$ cat src/rtl/bus_transfer_sequencer_pkg.sv
// Shared definitions for the bus transfer sequencer: FSM state encoding,
// default geometry and a small state classification helper.
package bus_transfer_sequencer_pkg;

   localparam int DEF_N_REGS     = 8;
   localparam int DEF_ID_W       = 3;
   localparam int DEF_SETTLE_CYC = 1;

   typedef enum logic [2:0] {
      ST_IDLE    = 3'd0,
      ST_DRIVE   = 3'd1,
      ST_LATCH   = 3'd2,
      ST_RELEASE = 3'd3,
      ST_REJECT  = 3'd4
   } state_t;

   // Source output_enable is held through the whole drive/latch window.
   function automatic logic drives_bus(input state_t s);
      return (s == ST_DRIVE) || (s == ST_LATCH);
   endfunction

endpackage

$ cat src/rtl/bus_transfer_sequencer_onehot_decoder.sv
// Id to one-hot strobe decoder with enable; ids at or beyond N_OUT decode
// to all zeros, matching 1<<id truncated to N_OUT bits.
module onehot_decoder #(
   parameter int ID_W  = 3,
   parameter int N_OUT = 8
) (
   input  logic              en,
   input  logic [ID_W-1:0]   id,
   output logic [N_OUT-1:0]  onehot
);

   // Compare the id against every bit position.
   always_comb begin
      onehot = '0;
      for (int i = 0; i < N_OUT; i++) begin
         onehot[i] = en && (id == ID_W'(i));
      end
   end

endmodule

$ cat src/rtl/bus_transfer_sequencer.sv
// Sequences source drive / destination latch strobes on the shared tri-state
// bus for one accepted transfer at a time, rejecting unsafe requests.
module bus_transfer_sequencer
   import bus_transfer_sequencer_pkg::*;
#(
   parameter int N_REGS     = DEF_N_REGS,
   parameter int ID_W       = DEF_ID_W,
   parameter int SETTLE_CYC = DEF_SETTLE_CYC
) (
   input  logic              clk,
   input  logic              reset,
   input  logic              req_valid,
   output logic              req_ready,
   input  logic [ID_W-1:0]   req_src,
   input  logic [ID_W-1:0]   req_dst,
   output logic [N_REGS-1:0] output_enable,
   output logic [N_REGS-1:0] input_enable,
   output logic              busy,
   output logic              done,
   output logic              err
);

   localparam int               CNT_W    = $clog2(SETTLE_CYC + 1);
   localparam logic [CNT_W-1:0] CNT_LAST = CNT_W'(SETTLE_CYC - 1);

   state_t              state_r, state_s;
   logic [CNT_W-1:0]    cnt_r, cnt_s;
   logic [ID_W-1:0]     src_r, src_s, dst_r, dst_s;
   logic [N_REGS-1:0]   oe_r, ie_r, oe_dec_s, ie_dec_s;
   logic                done_r, err_r;
   logic                accept_s, bad_s;

   // Next-state, settle counter and request capture.
   always_comb begin
      state_s  = state_r;
      cnt_s    = cnt_r;
      src_s    = src_r;
      dst_s    = dst_r;
      accept_s = req_valid && (state_r == ST_IDLE);
      bad_s    = (32'(req_src) >= N_REGS) || (32'(req_dst) >= N_REGS) ||
                 (req_src == req_dst);
      case (state_r)
         ST_IDLE: begin
            if (accept_s) begin
               src_s   = req_src;
               dst_s   = req_dst;
               cnt_s   = '0;
               state_s = bad_s ? ST_REJECT : ST_DRIVE;
            end else begin
               state_s = ST_IDLE;
            end
         end
         ST_DRIVE: begin
            if (cnt_r == CNT_LAST) begin
               cnt_s   = '0;
               state_s = ST_LATCH;
            end else begin
               cnt_s   = cnt_r + CNT_W'(1);
            end
         end
         ST_LATCH:   state_s = ST_RELEASE;
         ST_RELEASE: state_s = ST_IDLE;
         ST_REJECT:  state_s = ST_IDLE;
         default:    state_s = ST_IDLE;
      endcase
   end

   // Strobes are decoded from the next state so they register in step with it.
   onehot_decoder #(.ID_W(ID_W), .N_OUT(N_REGS)) u_src_dec (
      .en     (drives_bus(state_s)),
      .id     (src_s),
      .onehot (oe_dec_s)
   );

   onehot_decoder #(.ID_W(ID_W), .N_OUT(N_REGS)) u_dst_dec (
      .en     (state_s == ST_LATCH),
      .id     (dst_s),
      .onehot (ie_dec_s)
   );

   // State, counter, captured ids and registered outputs.
   always_ff @(posedge clk) begin
      if (reset) begin
         state_r <= ST_IDLE;
         cnt_r   <= '0;
         src_r   <= '0;
         dst_r   <= '0;
         oe_r    <= '0;
         ie_r    <= '0;
         done_r  <= 1'b0;
         err_r   <= 1'b0;
      end else begin
         state_r <= state_s;
         cnt_r   <= cnt_s;
         src_r   <= src_s;
         dst_r   <= dst_s;
         oe_r    <= oe_dec_s;
         ie_r    <= ie_dec_s;
         done_r  <= (state_s == ST_RELEASE) || (state_s == ST_REJECT);
         err_r   <= (state_s == ST_REJECT);
      end
   end

   assign req_ready     = (state_r == ST_IDLE);
   assign busy          = (state_r != ST_IDLE);
   assign output_enable = oe_r;
   assign input_enable  = ie_r;
   assign done          = done_r;
   assign err           = err_r;

endmodule

$ cat config.mk
export PLATFORM = asap7
export DESIGN_NAME = bus_transfer_sequencer
export DESIGN_NICKNAME = d
export VERILOG_FILES = /design/src/rtl/bus_transfer_sequencer_pkg.sv /design/src/rtl/bus_transfer_sequencer_onehot_decoder.sv /design/src/rtl/bus_transfer_sequencer.sv
export SDC_FILE = /design/constraint.sdc
export NUM_CORES = 1
export LEC_CHECK = 0
export BUFFER_PORTS_ARGS = -buffer_cell BUFx2_ASAP7_75t_R
export CAP_MARGIN = 5
export CORE_ASPECT_RATIO = 1.5
export CORE_UTILIZATION = 50
export CORNER = WC
export CTS_BUF_LIST = BUFx8_ASAP7_75t_R
export CTS_CLUSTER_DIAMETER = 25
export DETAILED_ROUTE_END_ITERATION = 8
export PLACE_DENSITY = 0.77
export SYNTH_ARGS = -nofsm -noshare
export SYNTH_HDL_FRONTEND = slang
export SYNTH_SLANG_ARGS = --single-unit
$ cat constraint.sdc
# times in ps, capacitances in fF
create_clock -name clk -period 880 [get_ports clk]
set_input_delay 88 -clock clk [delete_from_list [all_inputs] [get_ports clk]]
set_output_delay 88 -clock clk [all_outputs]
set_load 0.5 [all_outputs]
==> results of run 1 <==
worst max-delay path: cells and delay by family, from the launching register on:
family / cells / cell delay [ps]
buffers and inverters: 2 / 53
and+or+nand+nor: 1 / 72
DFF: 1 / 112
cell usage in the layout (no fill, tap or decap):
cell type and n:
OA211x2_ASAP7_75t_R 6, INVx1_ASAP7_75t_R 28, OA21x2_ASAP7_75t_R 2, AOI211x1_ASAP7_75t_R 8, BUFx8_ASAP7_75t_R 4, DFFHQNx1_ASAP7_75t_R 26, OAI21x1_ASAP7_75t_R 2, NOR3x1_ASAP7_75t_R 1
AO32x1_ASAP7_75t_R 1, AND2x2_ASAP7_75t_R 3, NAND2x2_ASAP7_75t_R 1, AND4x2_ASAP7_75t_R 2, OR2x2_ASAP7_75t_R 6, BUFx2_ASAP7_75t_R 28, NAND2x1_ASAP7_75t_R 4, OA33x2_ASAP7_75t_R 1
XOR2x2_ASAP7_75t_R 4, AND3x1_ASAP7_75t_R 12, AND4x1_ASAP7_75t_R 1, OR3x1_ASAP7_75t_R 9, AOI22x1_ASAP7_75t_R 1
cells in the mapped netlist, drive strengths merged:
cell type	n	area (um2)
DFFHQN	26	7.582
OA211	6	0.6998
OR2	6	0.5249
AOI22	1	0.1458
OA21	2	0.2041
XOR2	4	0.6415
NAND2	5	0.4957
OAI21	2	0.2333
AND2	3	0.2624
OR3	9	0.7873
AO32	1	0.1166
OA33	1	0.1458
AOI211	8	1.400
BUF	9	0.8748
INV	28	1.225
AND4	3	0.3353
NOR3	1	0.1604
AND3	12	1.050
power by group:
group	internal (W)	switching, W
clock	0.0000121	0.00000790
combinational	0.00000809	0.00000853
sequential	0.0000310	0.00000152
cell families (layout without fill, tap and decap cells):
logic type / after synthesis / in the layout
compound gates: 21 / 21
xor+xnor: 4 / 4
buf+inv: 37 / 60
flops: 26 / 26
simple gates: 39 / 39
per-stage QoR:
stage | worst slack [ps] | hold WS [ps] | cells | utilization, %
after floorplan | 540.7 | 104.1 | 127 | -
after global placement | 501.0 | 110.1 | 198 | 59.33
after detailed placement | 493.3 | 111.0 | 198 | 59.33
after CTS | 488.8 | 52.35 | 202 | 61.45
after global routing | 475.9 | 52.22 | 202 | 61.45
final | 490.0 | 51.94 | 202 | 61.45
sequential cells by signal, summed over array words and instances (netlist names):
register / count
input_enable: 8
output_enable: 8
dst_r: 3
src_r: 3
state_r: 2
done: 1
err: 1
routing by layer:
layer  track usage (%)  part of all wire [%]  vias up
M1                   -                     -      458
M2               10.84                    33      516
M3               12.05                    52       56
M4               2.778                    10       13
M5               2.185                   3.9        0
M6                   0                     0        0
M7                   0                     0        -
path summary, 6_finish.rpt:
check                                         to  cells after the start  slack [ps]
worst max-delay path                        busy                      3         490
worst min-delay path            output_enable[2]                      2          52
worst max register to register   input_enable[6]                      4         497
worst min register to register   input_enable[2]                      2         111
layout make-up:
cell class | instances | share of cell area [%]
clock buffers | 4 | 3.453
repair buffers | 28 | 10.07
inverters | 28 | 6.043
flip-flops and latches | 26 | 37.41
multi-input cells | 64 | 35.54
well taps | 52 | 7.482
==> metrics.txt, run 1 <==
Detail Route Antenna Nets 0; NumNets Final 160; number of inserted diodes 0; multi-input logic area 7.203 um2; number of standard cells after synthesis 127; Root Driver BUFx8_ASAP7_75t_R; Worst-Margin Slew 108.8 ps; clock skew 2.973 ps; static leakage 233.2 nW; crit path DAT 302 ps; placed inst area 19.57 um2; Cell Area, Synth 16.88 um2; total die area 61.48 um2; compound-cell area share of the yosys netlist 17.44%; first-pass GRT wire length 443 um; pin count of the biggest net entering global routing 19; Sink Count 26; sum of internal, switching and leakage power 0.00006940 W; worst-skew pair later-pin latency 65 ps; io pins 29; # Max-Cap Violations 0; average wire per cell in the routed design 1.272 um; total DRC errors in the routed layout 0; Slowest cell on crit path DFFHQNx1_ASAP7_75t_R; M3 wirelength from detailed routing 133 um; core region area 32.98 um2; parity-gate share of the synthesized area counting xor and xnor cells 3.800%; result of the run complete, no violations; maximum resistive drop on vdd 0.001200 V; routed length on M2 85 um; TritonCTS clock tree built; Starting Density 51.19%; combinational family with the most area after synthesis simple AND/OR/NAND/NOR gates; Via-to-Cell Ratio 5.163; Design Area, Final 20.27 um2; path type of the worst min-delay path in -> reg; Final Hold Violating Endpoints 0; Buffers on Ports 28; number of nets in the synthesized netlist 136; proportion of synthesized chip area in sequential cells 44.91%; upper clock frequency limit 2564 MHz; largest incremental delay on the critical path 112 ps; CTS Hold Bufs 0; Yosys Warn Count 1; minimum clock period after layout 390.0 ps; M4 routed wirelength 26 um; CTS clk-pin slew, worst paths 25 ps; vias in the first global route 1036; kind of critical path reg -> out; total of endpoints with negative setup slack in the final report 0; routed wire length 257 um; Setup crit end kind output port; die extent in y 9.116 um; setup repair after global routing missed its margin false; number of distinct standard cells referenced by the synthesized netlist 21; number of register bits inferred by synthesis 26; adder and majority cell fraction of the synthesized area 0%; number of buffers inserted to repair setup after CTS 0; area fraction in and, or, nand and nor cells after synthesis 21.42%; setup TNS after final layout 0 ps; Gates resized, CTS repair 0; maximum clock insertion buffer count 2; number of fill cells 183; data required time at the worst endpoint 792 ps; worst r2r src state_r[0]; Die W 6.744 um; Worst Setup Start Kind flip-flop; average cell area after synthesis 0.1329 um2; number of H-tree branching levels 1; Inserted Clock Buffers 3; Congestion Overflow GR 0; areal power density over the cells 3424 mW/mm2; Hold Path Origin reset; share of the clock period used by the worst path 44.31%; relative slew slack 65.99%; CP Cell Sequence AND3x1 -> INVx1 -> BUFx2; DP Wirelength 215.6 um; Final Max Tran Viols 0; Crit Path Max Fanout 8; final estimated routing congestion in global placement 0.5060; detailed-route via count 1043; total area of sequential cells 7.582 um2; area growth from synthesis to layout 20.03%; fraction of layout instances using a drive strength above 1 38.00%; All-Layer GR Usage 5.743%; Initial DRT Pass Iterations 3; number of violations reported at the end of detailed-routing iteration 0 18; total number of placement rows 26; Critical Path Start state_r[0]
Power figures use the tool's default switching activity.
==> run 2: changes to the inputs <==
--- a/config.mk
+++ b/config.mk
@@ -5,6 +5,7 @@
 export SDC_FILE = /design/constraint.sdc
 export NUM_CORES = 1
 export LEC_CHECK = 0
+export ABC_AREA = 1
 export BUFFER_PORTS_ARGS = -buffer_cell BUFx2_ASAP7_75t_R
 export CAP_MARGIN = 5
 export CORE_ASPECT_RATIO = 1.5
@@ -13,7 +14,7 @@
 export CTS_BUF_LIST = BUFx8_ASAP7_75t_R
 export CTS_CLUSTER_DIAMETER = 25
 export DETAILED_ROUTE_END_ITERATION = 8
-export PLACE_DENSITY = 0.77
+export PLACE_DENSITY = 0.8
 export SYNTH_ARGS = -nofsm -noshare
 export SYNTH_HDL_FRONTEND = slang
 export SYNTH_SLANG_ARGS = --single-unit
==> constraint.sdc (replaced) <==
# times in ps, capacitances in fF
create_clock -name clk -period 340 [get_ports clk]
set_input_delay 34 -clock clk [delete_from_list [all_inputs] [get_ports clk]]
set_output_delay 34 -clock clk [all_outputs]
set_load 0.5 [all_outputs]
==> metrics.txt, run 2 <==
library cell with the largest summed area after synthesis DFFHQNx1_ASAP7_75t_R; pin count of the biggest net entering global routing 14; worst hold endpoint src_r[0]; detailed-route via count 1135; CTS Hold Bufs 0; instance count along the most critical hold path 2; io pins 29; TritonCTS clock tree built; Crit Path Max Fanout 5; Die W 6.777 um; number of cells traversed by the worst register-to-register path 8; proportion of synthesized chip area in sequential cells 44.29%; average wire per cell in the routed design 1.197 um; die extent in y 9.166 um; Net Sw Frac 30.34%; Yosys Warn Count 1; register share of total power 43.8%; setup repair after global routing missed its margin true; Congestion Overflow GR 0; CP Cell Sequence BUFx6f -> NAND3x2 -> BUFx6f -> OAI21x1 -> OAI21x1 -> INVx2 -> NAND2x1 -> NOR2x1; maximum clock insertion buffer count 2; setup ws final 1.974 ps; Worst-Margin Slew 80.93 ps; worst-skew pair later-pin latency 64 ps; most frequently used cell type in the post-synthesis netlist INVx1_ASAP7_75t_R; Initial DRT Pass Iterations 2; Inserted Clock Buffers 3; placement-stage worst setup slack -6.932 ps; routed wire length 279 um; minimum clock period after layout 338.0 ps; number of fill cells 176; areal power density over the cells 8061 mW/mm2; total number of placement rows 26; total DRC errors in the routed layout 0; number of inserted diodes 0; area share of the largest cell type after synthesis 44.29%; total die area 62.12 um2; Cell Area, Synth 17.12 um2; Gate power share 32.5%; kind of critical path reg -> reg; data required time at the worst endpoint 387 ps; power dissipated by switching net loads 0.00005574 W; cell-internal power 0.0001277 W; # Max-Cap Violations 0; proportion of power drawn by the clock network 23.7%; Starting Density 51.90%; Setup crit end kind flip-flop; DP Wirelength 223.2 um; Via-to-Cell Ratio 4.871; first-pass GRT wire length 464 um; number of standard cells after synthesis 133; leading post-synthesis cells by cell area DFFHQNx1_ASAP7_75t_R 44%, NOR2x1_ASAP7_75t_R 11%, OAI21x1_ASAP7_75t_R 9.5%; CP Buf/Inv Count 3; path type of the worst min-delay path in -> reg; setup slack of the worst register-to-register path 2 ps; maximum resistive drop on vdd 0.003186 V; number of distinct standard cells referenced by the synthesized netlist 19; CTS clk-pin slew, worst paths 25 ps; Cell Count, Final, Fillers Out 233; dominant register cell in the synthesized netlist DFFHQNx1_ASAP7_75t_R; upper clock frequency limit 2958 MHz; Detail Route Antenna Nets 0; fraction of layout instances using a drive strength above 1 35.91%; worst r2r src err; Hold Path Origin reset; Root Driver BUFx8_ASAP7_75t_R; average cell area after synthesis 0.1287 um2; most common cell after layout, fill and taps aside BUFx2_ASAP7_75t_R; clock skew 2.825 ps; final estimated routing congestion in global placement 0.4990; NumNets Final 192; sum of internal, switching and leakage power 0.0001837 W; total of endpoints with negative setup slack in the final report 0; vias in the first global route 1068; crit path DAT 385 ps; result of the run complete, no violations; number of H-tree branching levels 1; core region area 32.98 um2; placed instance count 218; commonest cells after routing, fill and taps aside 39 x BUFx2_ASAP7_75t_R, 29 x INVx1_ASAP7_75t_R, 26 x DFFHQNx1_ASAP7_75t_R; stages on the worst setup path 8; Slowest cell on crit path DFFHQNx1_ASAP7_75t_R; largest incremental delay on the critical path 104 ps; number of violations reported at the end of detailed-routing iteration 0 15; category of cells accounting for the largest share of critical-path delay flip-flops; number of nets in the synthesized netlist 142; relative slew slack 74.71%; number of register bits inferred by synthesis 26; share of the clock period used by the worst path 99.42%; area growth from synthesis to layout 33.13%; All-Layer GR Usage 5.986%; static leakage 266.7 nW; share of synthesized registers carrying an async set or reset 0%; Post-synth top cells 30 x INVx1_ASAP7_75t_R, 26 x DFFHQNx1_ASAP7_75t_R, 22 x NOR2x1_ASAP7_75t_R, 14 x OAI21x1_ASAP7_75t_R, 12 x NAND2x1_ASAP7_75t_R; Buffers on Ports 28; Final Max Tran Viols 0; Sink Count 26; Final Hold Violating Endpoints 0; Worst Setup Start Kind flip-flop; capture instance of the worst register-to-register path input_enable[4]
==> run 2: timing repair <==
action / CTS / global route
setup buffers: 8 / 4
resized for setup: 4 / 2
pin swaps: 3 / 6
endpoints found under the setup margin: 15 / 18
==> run 2: cell type report <==
type                            count  area (um2)  share of cell area (%)
Timing Repair Buffer               47       3.776                   16.57
Tap cell                           52       1.516                   6.654
Inverter                           33       1.502                   6.590
Multi-Input combinational cell     72       7.888                   34.61
Sequential cell                    26       7.582                   33.27
Clock buffer                        3      0.5249                   2.303
==> run 2: cells by family after synthesis <==
kind of cell | synth area share (%)
AO/OA/AOI/OAI | 14.57
XOR/XNOR | 2.811
buffers and inverters | 9.625
flip-flops | 44.29
AND/OR/NAND/NOR | 28.71
==> run 2: worst max-delay path by stage <==
stage / slack [ps] / from / end
2_1_floorplan: -8 / state_r[0] / input_enable[7]
3_3_place_gp: 0.09 / err / input_enable[7]
3_5_place_dp: -7 / err / input_enable[4]
4_1_cts: 2 / state_r[1] / output_enable[4]
5_1_grt: -9 / err / input_enable[0]
6_report: 2 / err / input_enable[4]
==> run 2: per-stage QoR <==
stage          TNS [ps]  utilization, %  instance area, um2  hold WS (ps)
4_1_cts               0           68.08               22.45         10.79
3_5_place_dp     -71.29           63.79               21.04         80.15
2_1_floorplan    -34.32               -               17.12         49.64
3_3_place_gp          0           63.79               21.04         80.68
6_report              0           69.10               22.79         9.801
5_1_grt          -82.99           69.10               22.79         11.46
==> run 2: worst register-to-register path: cells and delay by family, from the launching register on <==
family                 cells  stage delay (ps)
AOI/OAI and AO/OA          2               64
buffers and inverters      3               95
DFF                        1              104
and+or+nand+nor            3               58
==> run 2: routing by layer <==
layer  GRT usage [%]  up-vias  wire length, um
M7                 0        -                0
M6                 0        0                0
M5             2.235        0                8
M4             2.564       12               26
M3             13.88       54              159
M2             9.844      580               84
M1                 -      489                -
==> run 2: power by group through the flow <==
| stage | sequential [W] | combinational (W) | clock, W |
|---|---|---|---|
| 2_1_floorplan | 0.0000840 | 0.0000367 | 0 |
| 3_3_place_gp | 0.0000837 | 0.0000485 | 0 |
| 3_5_place_dp | 0.0000838 | 0.0000493 | 0 |
| 4_1_cts | 0.0000809 | 0.0000576 | 0.0000435 |
| 5_1_grt | 0.0000806 | 0.0000622 | 0.0000456 |
| 6_report | 0.0000804 | 0.0000598 | 0.0000435 |
==> run 3: changes to the inputs <==
==> constraint.sdc (replaced) <==
# times in ps, capacitances in fF
create_clock -name clk -period 340 [get_ports clk]
set_input_delay 0 -clock clk [delete_from_list [all_inputs] [get_ports clk]]
set_output_delay 0 -clock clk [all_outputs]
set_load 0.5 [all_outputs]
==> metrics.txt, run 3 (same netlist as run 2, synthesis figures left out) <==
core region area 32.98 um2; die extent in y 9.166 um; CTS clk-pin slew, worst paths 25 ps; largest incremental delay on the critical path 110 ps; maximum resistive drop on vdd 0.003318 V; areal power density over the cells 7886 mW/mm2; commonest cells after routing, fill and taps aside 42 x BUFx2_ASAP7_75t_R, 29 x INVx1_ASAP7_75t_R, 25 x DFFHQNx1_ASAP7_75t_R; Buffers on Ports 28; All-Layer GR Usage 6.020%; Root Driver BUFx8_ASAP7_75t_R; M4 routed wirelength 25 um; topmost layer with routed signal wires M5; minimum clock period after layout 337.9 ps; total number of placement rows 26; Crit Path Max Fanout 5; number of inserted diodes 0; setup ws final 2.057 ps; Starting Density 51.90%; most repeated library cell on the critical path NAND2x2_ASAP7_75t_R; Congestion Overflow GR 0; detailed-route via count 1129; average wire per cell in the routed design 1.168 um; CP Buf/Inv Count 1; crit path DAT 383 ps; upper clock frequency limit 2959 MHz; clock skew 3.125 ps; pin count of the biggest net entering global routing 14; total DRC errors in the routed layout 0; relative slew slack 72.68%; static leakage 271.0 nW; vias in the first global route 1122; final estimated routing congestion in global placement 0.5020; area growth from synthesis to layout 37.14%; Worst Hold Margin 6.537 ps; Inserted Clock Buffers 3; number of H-tree branching levels 1; most common cell after layout, fill and taps aside BUFx2_ASAP7_75t_R; number of violations reported at the end of detailed-routing iteration 0 9; path type of the worst min-delay path in -> reg; category of cells accounting for the largest share of critical-path delay simple AND/OR/NAND/NOR gates; Worst Setup Start Kind flip-flop; # Max-Cap Violations 0; Sink Count 26; DP Wirelength 213.6 um; first-pass GRT wire length 464 um; worst-skew pair later-pin latency 65 ps; Detail Route Antenna Nets 0; share of the clock period used by the worst path 99.40%; setup TNS after final layout 0 ps; TritonCTS clock tree built; data required time at the worst endpoint 385 ps; setup repair after global routing missed its margin true; fraction of layout instances using a drive strength above 1 39.78%; Worst-Margin Slew 87.41 ps; total of endpoints with negative setup slack in the final report 0; Initial DRT Pass Iterations 2; Via-to-Cell Ratio 4.744; total die area 62.12 um2; Final Max Tran Viols 0; maximum clock insertion buffer count 2; placement-stage worst setup slack -8.599 ps; NumNets Final 197; routed length on M2 83 um; Setup crit end kind flip-flop; result of the run complete, no violations; kind of critical path reg -> reg; io pins 29; Slowest cell on crit path DFFHQNx2_ASAP7_75t_R; CP Cell Sequence NAND2x2 -> NOR2x2 -> NAND2x2 -> OAI21x1 -> INVx2 -> NAND2x2 -> NOR2x1; Final Hold Violating Endpoints 0; M3 wirelength from detailed routing 157 um; Die W 6.777 um; routed wire length 278 um
-- run 3: cell count changes in the layout (fill, tap and decap cells not counted), moves of 2 or more --
cell | previous run | this run
BUFx3_ASAP7_75t_R | 4 | 8
BUFx2_ASAP7_75t_R | 39 | 42
BUFx6f_ASAP7_75t_R | 4 | 1
NAND2x1_ASAP7_75t_R | 12 | 10
NAND2x2_ASAP7_75t_R | 3 | 5
NAND3x2_ASAP7_75t_R | 1 | 3
-- run 3: worst paths after layout --
path / start / to / slack [ps] / depth (start not counted)
max reg2reg: err / input_enable[2] / 2 / 7
max: err / input_enable[2] / 2 / 7
min: req_dst[1] / input_enable[0] / 7 / 4
min reg2reg: src_r[2] / src_r[2] / 107 / 3
-- run 3: stage by stage --
stage | utilization (%) | cell area, um2 | power [W] | std cells
floorplan | - | 17.12 | 0.0001206 | 133
global placement | 63.57 | 20.97 | 0.0001319 | 217
detailed placement | 63.57 | 20.97 | 0.0001326 | 217
CTS | 68.92 | 22.73 | 0.0001789 | 234
global route | 71.18 | 23.47 | 0.0001906 | 238
finish | 71.18 | 23.47 | 0.0001851 | 238
-- run 3: what timing repair did --
item	CTS	global route
endpoints found under the hold margin	9	0
cloned	1	0
gates resized for setup	1	8
hold buffers	7	0
pin swaps	1	3
endpoints found under the setup margin	15	17
setup buffers	6	5
-- run 3: final cells by class --
class,count,area (um2)
timing repair buffer,51,3.907
tap,52,1.516
fill,170,9.506
inverter,33,1.502
multi-input combinational,73,8.427
sequential,26,7.596
clock buffer,3,0.5249
-- run 3: report_power, final --
part	switching, W	internal, W
logic	0.0000352	0.0000255
registers	0.00000217	0.0000786
clock network	0.0000198	0.0000236
-- run 3: worst register-to-register path: stages, from the launching register on --
cell	delay, ps
DFFHQNx2_ASAP7_75t_R	110
NAND2x2_ASAP7_75t_R	33
NOR2x2_ASAP7_75t_R	32
NAND2x2_ASAP7_75t_R	36
OAI21x1_ASAP7_75t_R	38
INVx2_ASAP7_75t_R	33
NAND2x2_ASAP7_75t_R	20
NOR2x1_ASAP7_75t_R	16
-- run 3: routing by layer --
| metal | GRT usage, % | vias up |
|---|---|---|
| M3 | 13.25 | 47 |
| M5 | 3.090 | 0 |
| M7 | 0 | - |
| M2 | 10.23 | 572 |
| M6 | 0 | 0 |
| M4 | 2.350 | 12 |
| M1 | - | 498 |
